$ cat src/rtl/set_button_ctrl.sv
// set_button_ctrl: synchronized, debounced up/down buttons -> inc/dec levels plus a one-cycle step strobe.
// Auto-repeat while a button is held is compiled in with `define SET_BUTTON_REPEAT_EN.
module set_button_ctrl #(
  parameter int DEBOUNCE_CYC  = 250000,
  parameter int REPEAT_DELAY  = 25000000,
  parameter int REPEAT_PERIOD = 5000000
) (
  input  logic clk,
  input  logic rst,
  input  logic btn_up,
  input  logic btn_dn,
  output logic inc,
  output logic dec,
  output logic onceler
);
  localparam int DW = $clog2(DEBOUNCE_CYC + 1);
  localparam logic [DW-1:0] DB_LAST = DW'(DEBOUNCE_CYC - 1);
  typedef enum logic [2:0] {LOCK, IDLE, FIRST, HOLD, BOTH} state_e;
  state_e state_q, state_d;
  logic [1:0] s1_q, s2_q, acc_q;
  logic [DW-1:0] db_q [2];
  logic armed_q, held_q, held_d, once_d, fire, up, dn;
  assign up = acc_q[0];
  assign dn = acc_q[1];
  // bit 0 = up, bit 1 = down; a bounce back to the accepted level clears the count
  always_ff @(posedge clk) begin
    if (rst) begin
      s1_q <= '0;
      s2_q <= '0;
      acc_q <= '0;
      db_q <= '{default: '0};
    end else begin
      s1_q <= {btn_dn, btn_up};
      s2_q <= s1_q;
      for (int k = 0; k < 2; k++) begin
        acc_q[k] <= (db_q[k] == DB_LAST) ? s2_q[k] : acc_q[k];
        db_q[k] <= (s2_q[k] == acc_q[k] || db_q[k] == DB_LAST) ? '0 : db_q[k] + 1'b1;
      end
    end
  end
  // armed_q holds LOCK one extra cycle so a button held through reset reaches s1 first
  always_ff @(posedge clk) begin
    if (rst) begin
      state_q <= LOCK;
      held_q <= 1'b0;
      armed_q <= 1'b0;
      inc <= 1'b0;
      dec <= 1'b0;
      onceler <= 1'b0;
    end else begin
      state_q <= state_d;
      held_q <= held_d;
      armed_q <= 1'b1;
      inc <= up & ~dn & (state_q != BOTH);
      dec <= dn & ~up & (state_q != BOTH);
      onceler <= once_d;
    end
  end
  always_comb begin
    state_d = state_q;
    held_d = held_q;
    once_d = 1'b0;
    case (state_q)
      LOCK: state_d = (armed_q && ~|{acc_q, s1_q, s2_q}) ? IDLE : LOCK;
      IDLE: begin
        state_d = (up & dn) ? BOTH : (up | dn) ? FIRST : IDLE;
        once_d = up ^ dn;
        held_d = (up ^ dn) ? dn : held_q;
      end
      FIRST: state_d = HOLD;
      HOLD: begin
        state_d = (held_q ? up : dn) ? BOTH : (held_q ? dn : up) ? HOLD : IDLE;
        once_d = fire & (held_q ? dn & ~up : up & ~dn);
      end
      BOTH: state_d = (up | dn) ? BOTH : IDLE;
      default: state_d = LOCK;
    endcase
  end
`ifdef SET_BUTTON_REPEAT_EN
  localparam int RMAX = (REPEAT_DELAY > REPEAT_PERIOD) ? REPEAT_DELAY : REPEAT_PERIOD;
  localparam int RW = $clog2(RMAX + 1);
  // HOLD starts two cycles after the first strobe, hence the -2 on the initial delay
  localparam logic [RW-1:0] DLY_T = RW'((REPEAT_DELAY > 2) ? REPEAT_DELAY - 2 : 0);
  localparam logic [RW-1:0] PER_T = RW'(REPEAT_PERIOD - 1);
  logic [RW-1:0] rc_q;
  logic rep_q;
  assign fire = (state_q == HOLD) && (rc_q == (rep_q ? PER_T : DLY_T));
  always_ff @(posedge clk) begin
    rc_q <= (rst || state_q != HOLD || fire) ? '0 : (&rc_q) ? rc_q : rc_q + 1'b1;
    rep_q <= (rst || state_q != HOLD) ? 1'b0 : rep_q | fire;
  end
`else
  assign fire = 1'b0;
`endif
endmodule

$ cat config.mk
export PLATFORM = asap7
export DESIGN_NAME = set_button_ctrl
export DESIGN_NICKNAME = d
export VERILOG_FILES = /design/src/rtl/set_button_ctrl.sv
export SDC_FILE = /design/constraint.sdc
export NUM_CORES = 1
export LEC_CHECK = 0
export BUFFER_PORTS_ARGS = -buffer_cell BUFx4_ASAP7_75t_R
export CORE_MARGIN = 0.75
export CORE_UTILIZATION = 60
export CORNER = TC
export DETAILED_ROUTE_END_ITERATION = 10
export PLACE_DENSITY_LB_ADDON = 0.05
export SETUP_SLACK_MARGIN = 50.0
export SLEW_MARGIN = 10
export SYNTH_ARGS = -nofsm -noshare
export SYNTH_HDL_FRONTEND = slang
export SYNTH_SLANG_ARGS = --single-unit
$ cat constraint.sdc
# times in ps, capacitances in fF
create_clock -name clk -period 800 [get_ports clk]
set_input_delay 40 -clock clk [delete_from_list [all_inputs] [get_ports clk]]
set_output_delay 40 -clock clk [all_outputs]
set_load 0.5 [all_outputs]
==> flow_summary.ini, run 1 <==
[outcome]
status = finished clean

[logic_synthesis]
synth_top_area_cell = DFFHQNx1
synth_fp_nets = 236
synth.distinct_cells = 23
synth_top_area_share_pct = 46.3
avgSynthCellArea_um2 = 0.136
synthCells = 232
synth_seq_cells = 50
yosysSeqAreaShare_pct = 46.3
netlist_area_um2 = 31.5
synthTopCellsByArea = DFFHQNx1 (46%), AND3x1 (9.7%), NAND2x1 (8.1%), XOR2x2 (4.6%), OR3x1 (4.2%)
synth_warnings = 1

[die]
num_rows = 26
die_x_um = 8.74
fp.dieH_um = 8.74
start_util_pct = 62.4
io_pins = 7
coreArea_um2 = 50.4
die_area_um2 = 76.4

[sta]
worst_pin_slew_ps = 115
period_share_pct = 44.3
fmax_ghz = 2.82
skew_ps = 7.04
fin_setup_tns_ps = 0
hold_violations = 0
slew_viol_final = 0
fin_crit_ps = 355
grt_setup_unrepaired = false
finalSetupViolCount = 0
slew_headroom_pct = 64.0

[routing]
route.m3.wl_um = 219
wl_per_cell_um = 1.46
wl_m2_um = 180
drc = 0
postRouteAntennaNets = 0
drt_first_pass_iters = 2
highest_layer = M5
wirelength_um = 427
dr_total_vias = 1955
viasPerCell = 6.70
m4WireLength_um = 21
drtIter0Drc = 36

[layout]
nNetsFinal = 243
final_common_cell = DFFHQNx1
areaGrowthSynthToFinish_pct = 8.85
layout_common_cells = DFFHQNx1 (50), AND3x1 (35), NAND2x1 (29), INVx1 (16), OR3x1 (15)
drive_gt1_share_pct = 24.2
num_antenna_cells = 0
final_util_pct = 67.9

[clock_tree]
clkTransAtPathRegs_ps = 49
cts_tree = done
clockRootBuffer = BUFx2
numCtsBuffers = 5
cts.sinks = 50
clk_path_buf_depth = 2
h-tree-depth = 2
cts-resized-gates = 0
clk_latency_ps = 59

[power]
ir_drop_mv = 1.28
power_density_nw_per_um2 = 3810
leakagePower_uw = 0.0308
power.total_uw = 131

[place]
portBuffers = 6
gp_congestion = 0.552
hpwlAfterDp_um = 299

[global_routing]
track_usage_pct = 7.27
grt_pass1_vias = 1835
grt_pass1_wl_um = 747
grt_overflow = 0
grt_max_degree = 17

[critical_path]
worstSetupStartpointType = flip-flop
setup.worst_path.class = flip-flop to flip-flop
crit_fanout = 8
end_kind = flip-flop
crit_required_ps = 848
crit_arrival_ps = 403

[run]
drv_cap = 0

[hold_path]
min_path_type = input pin to flip-flop
==> layout make-up <==
type | instances | area (µm²)
Sequential cell | 50 | 14.6
Fill cell | 260 | 16.2
Clock inverter | 1 | 0.102
Inverter | 16 | 0.700
Clock buffer | 7 | 1.01
Tap cell | 52 | 1.52
Multi-Input combinational cell | 157 | 15.5
Timing Repair Buffer | 9 | 0.831
==> metal layers <==
layer | track usage, % | up-vias
M7 | 0 | -
M6 | 0 | 0
M5 | 1.86 | 0
M4 | 2.04 | 11
M3 | 15.0 | 63
M2 | 16.4 | 1073
M1 | - | 808
==> path summary, 6_finish.rpt <==
check | start | endpoint | slack (ps) | cells past startpoint
max reg2reg | db_q[0] | db_q[16] | 445 | 5
min reg2reg | s1_q[0] | s2_q[0] | 53 | 1
min | rst | state_q[2] | 10 | 3
max | db_q[0] | db_q[16] | 445 | 5
==> worst max-delay path, stage by stage, from the launching register on <==
cell	delay [ps]
DFFHQNx1	80
OR5x1	62
OR5x1	74
OR5x1	67
XOR2x2	42
AND2x4	18
==> metrics by stage <==
stage               hold WS (ps)  setup WS, ps  cell area [µm²]  cells
detailed placement          53.4           452             32.9    281
floorplan                   46.0           471             31.5    232
finish                      9.63           445             34.2    292
global route                7.27           441             34.2    292
CTS                         7.37           449             34.2    292
global placement            52.6           459             32.9    281
==> what timing repair did <==
action,in CTS,in global routing
endpoints found under the hold margin,6,0
setup buffers,0,0
hold buffers,3,0
==> state kept, by name, summed over array words and instances (netlist names) <==
signal / cells
db_q: 36
acc_q: 2
s2_q: 2
dec: 1
armed_q: 1
held_q: 1
state_q: 3
s1_q: 2
inc: 1
onceler: 1
==> power by group <==
part           internal (µW)  switching, µW  total (µW)  leakage [µW]
Combinational           2.86           2.57        5.45        0.0184
Clock                   24.9           24.7        49.6       0.00149
Sequential              74.2           1.33        75.5        0.0110
==> kinds of logic (layout without fill, tap and decap cells) <==
logic type / after synthesis / in the layout / share of synthesized area [%]
AO/OA/AOI/OAI: 23 / 23 / 7.83
flip-flops: 50 / 50 / 46.3
XOR/XNOR: 12 / 12 / 6.12
AND/OR/NAND/NOR: 122 / 122 / 35.4
buffers and inverters: 25 / 33 / 4.36
==> cells in the mapped netlist <==
cell,instances
DFFHQNx1,50
AND3x1,35
NAND2x1,29
INVx1,16
OR3x1,15
OR2x2,10
OR4x1,10
AND2x2,9
XOR2x2,9
BUFx2,8
OAI21x1,7
AO21x1,6
OR5x1,6
OA211x2,5
NOR2x1,3
OA21x2,3
XNOR2x2,3
AND4x1,2
AOI21x1,2
AND2x4,1
AND3x2,1
AND5x1,1
BUFx3,1
(Power assumes the default switching activity.)
==> run 2, diff against run 1 <==
==> constraint.sdc (replaced) <==
# times in ps, capacitances in fF
create_clock -name clk -period 365 [get_ports clk]
set_input_delay 18.25 -clock clk [delete_from_list [all_inputs] [get_ports clk]]
set_output_delay 18.25 -clock clk [all_outputs]
set_load 0.5 [all_outputs]
==> run 2 against run 1 <==
Net effect: design area up 2.2%; maximum frequency up 16%; power up 120%; highest routed layer unchanged.
==> flow_summary.ini, run 2 (same netlist as run 1, synthesis figures left out) <==
[global_routing]
grt_pass1_vias = 1814
grt_pass1_wl_um = 741
grt_overflow = 0
grt_max_degree = 17
track_usage_pct = 7.36

[place]
gp_congestion = 0.546
hpwlAfterDp_um = 299
portBuffers = 6

[routing]
postRouteAntennaNets = 0
viasPerCell = 6.38
wirelength_um = 429
dr_total_vias = 1919
m4WireLength_um = 25
drtIter0Drc = 26
drc = 0
wl_per_cell_um = 1.43
wl_m2_um = 176
drt_first_pass_iters = 3
route.m3.wl_um = 221

[layout]
top_regs = db_q: 36 flops, state_q: 3 flops
areaGrowthSynthToFinish_pct = 11.3
fillers = 246
multiInputGateArea_um2 = 15.5
top_register = db_q
final_common_cell = DFFHQNx1
nNetsFinal = 252
largest_reg_flops = 36
num_antenna_cells = 0
layout.area.seq_um2 = 14.6
drive_gt1_share_pct = 27.3
layout_common_cells = DFFHQNx1 (50), AND3x1 (34), NAND2x1 (29), INVx1 (16), OR3x1 (15)

[sta]
finalSetupViolCount = 0
skew_ps = 6.82
fin_setup_tns_ps = 0
fin_crit_ps = 307
grt_setup_unrepaired = false
fmax_ghz = 3.26
slew_headroom_pct = 75.3
hold_violations = 0
slew_viol_final = 0
worst_pin_slew_ps = 78.9
period_share_pct = 84.0

[clock_tree]
clk_path_buf_depth = 2
clk_latency_ps = 58
numCtsBuffers = 5
clockRootBuffer = BUFx2
clkTransAtPathRegs_ps = 44
cts.sinks = 50
h-tree-depth = 2
cts_tree = done

[die]
fp.dieH_um = 8.74
die_area_um2 = 76.4
die_x_um = 8.74
coreArea_um2 = 50.4
io_pins = 7
num_rows = 26
start_util_pct = 62.4

[power]
ir_drop_mv = 3.25
power.total_uw = 288
leakagePower_uw = 0.0320
power_density_nw_per_um2 = 8230

[critical_path]
cpPeakStageDelay_ps = 76
worstSetupStartpointType = flip-flop
path_common_cell = OR5x1
setup.worst_path.class = flip-flop to flip-flop
crit_required_ps = 413
cp_cell_sequence = OR5x1 > OR5x1 > OR5x1 > XOR2x2 > AND2x4
end_kind = flip-flop
cpMaxStageDelayCell = DFFHQNx1
crit_buf_inv = 0
crit_fanout = 5
crit_arrival_ps = 355
crit_family = simple AND/OR/NAND/NOR gates

[outcome]
status = finished clean

[hold_path]
min_path_type = input pin to flip-flop

[run]
drv_cap = 0
==> run 2: cell count changes in the layout (fill, tap and decap cells not counted), sizes merged <==
cell and delta:
INV -1, BUF +10
==> run 2: final timing paths <==
kind	from	to	slack, ps	cells past startpoint
max	db_q[1]	db_q[16]	58	5
min	btn_up	s1_q[0]	14	4
max reg2reg	db_q[1]	db_q[16]	58	5
min reg2reg	s1_q[0]	s2_q[0]	53	1
==> run 2: area by class of cell <==
cell class	count	share of cell area, %
multi-input cells	157	44.4
repair buffers	18	4.46
well taps	52	4.33
clock buffers	8	3.21
inverters	16	2.00
flip-flops and latches	50	41.6
==> run 2: repair_timing <==
| item | 4_1_cts | 5_1_grt |
|---|---|---|
| setup endpoints to repair | 2 | 8 |
| pin swaps | 1 | 0 |
| resized for setup | 0 | 1 |
| setup buffers | 1 | 1 |
| hold buffers | 7 | 0 |
| endpoints found under the hold margin | 7 | 0 |
==> run 2: metrics by stage <==
stage | std cells | util, % | hold slack (ps) | area [µm²] | setup WS (ps)
after global routing | 301 | 69.4 | 8.49 | 35.0 | 52.0
after floorplan | 232 | - | 24.3 | 31.5 | 37.7
after detailed placement | 284 | 65.8 | 41.5 | 33.2 | 47.9
after global placement | 284 | 65.8 | 41.1 | 33.2 | 52.7
final | 301 | 69.4 | 13.9 | 35.0 | 58.3
after CTS | 300 | 69.2 | 11.2 | 34.9 | 50.7
==> run 2: where the power goes <==
| part | switching [µW] | total [µW] | internal (µW) | leakage (µW) |
|---|---|---|---|---|
| sequential | 2.70 | 165 | 163 | 0.0110 |
| clock | 51.8 | 109 | 57.5 | 0.00150 |
| combinational | 6.06 | 13.3 | 7.23 | 0.0196 |
| total | 60.5 | 288 | 227 | 0.0320 |
==> run 2: tightest hold or removal path, cell delays in order <==
cell	delay, ps
BUFx2	15
BUFx4	24
BUFx2	18
AND2x2	18
==> run 2: routing by layer <==
layer	global-route usage, %	up-vias	share of wire [%]
M7	0	-	0
M6	0	0	0
M5	2.37	0	1.4
M4	2.31	10	5.8
M3	14.6	58	52
M2	16.6	1025	41
M1	-	826	-
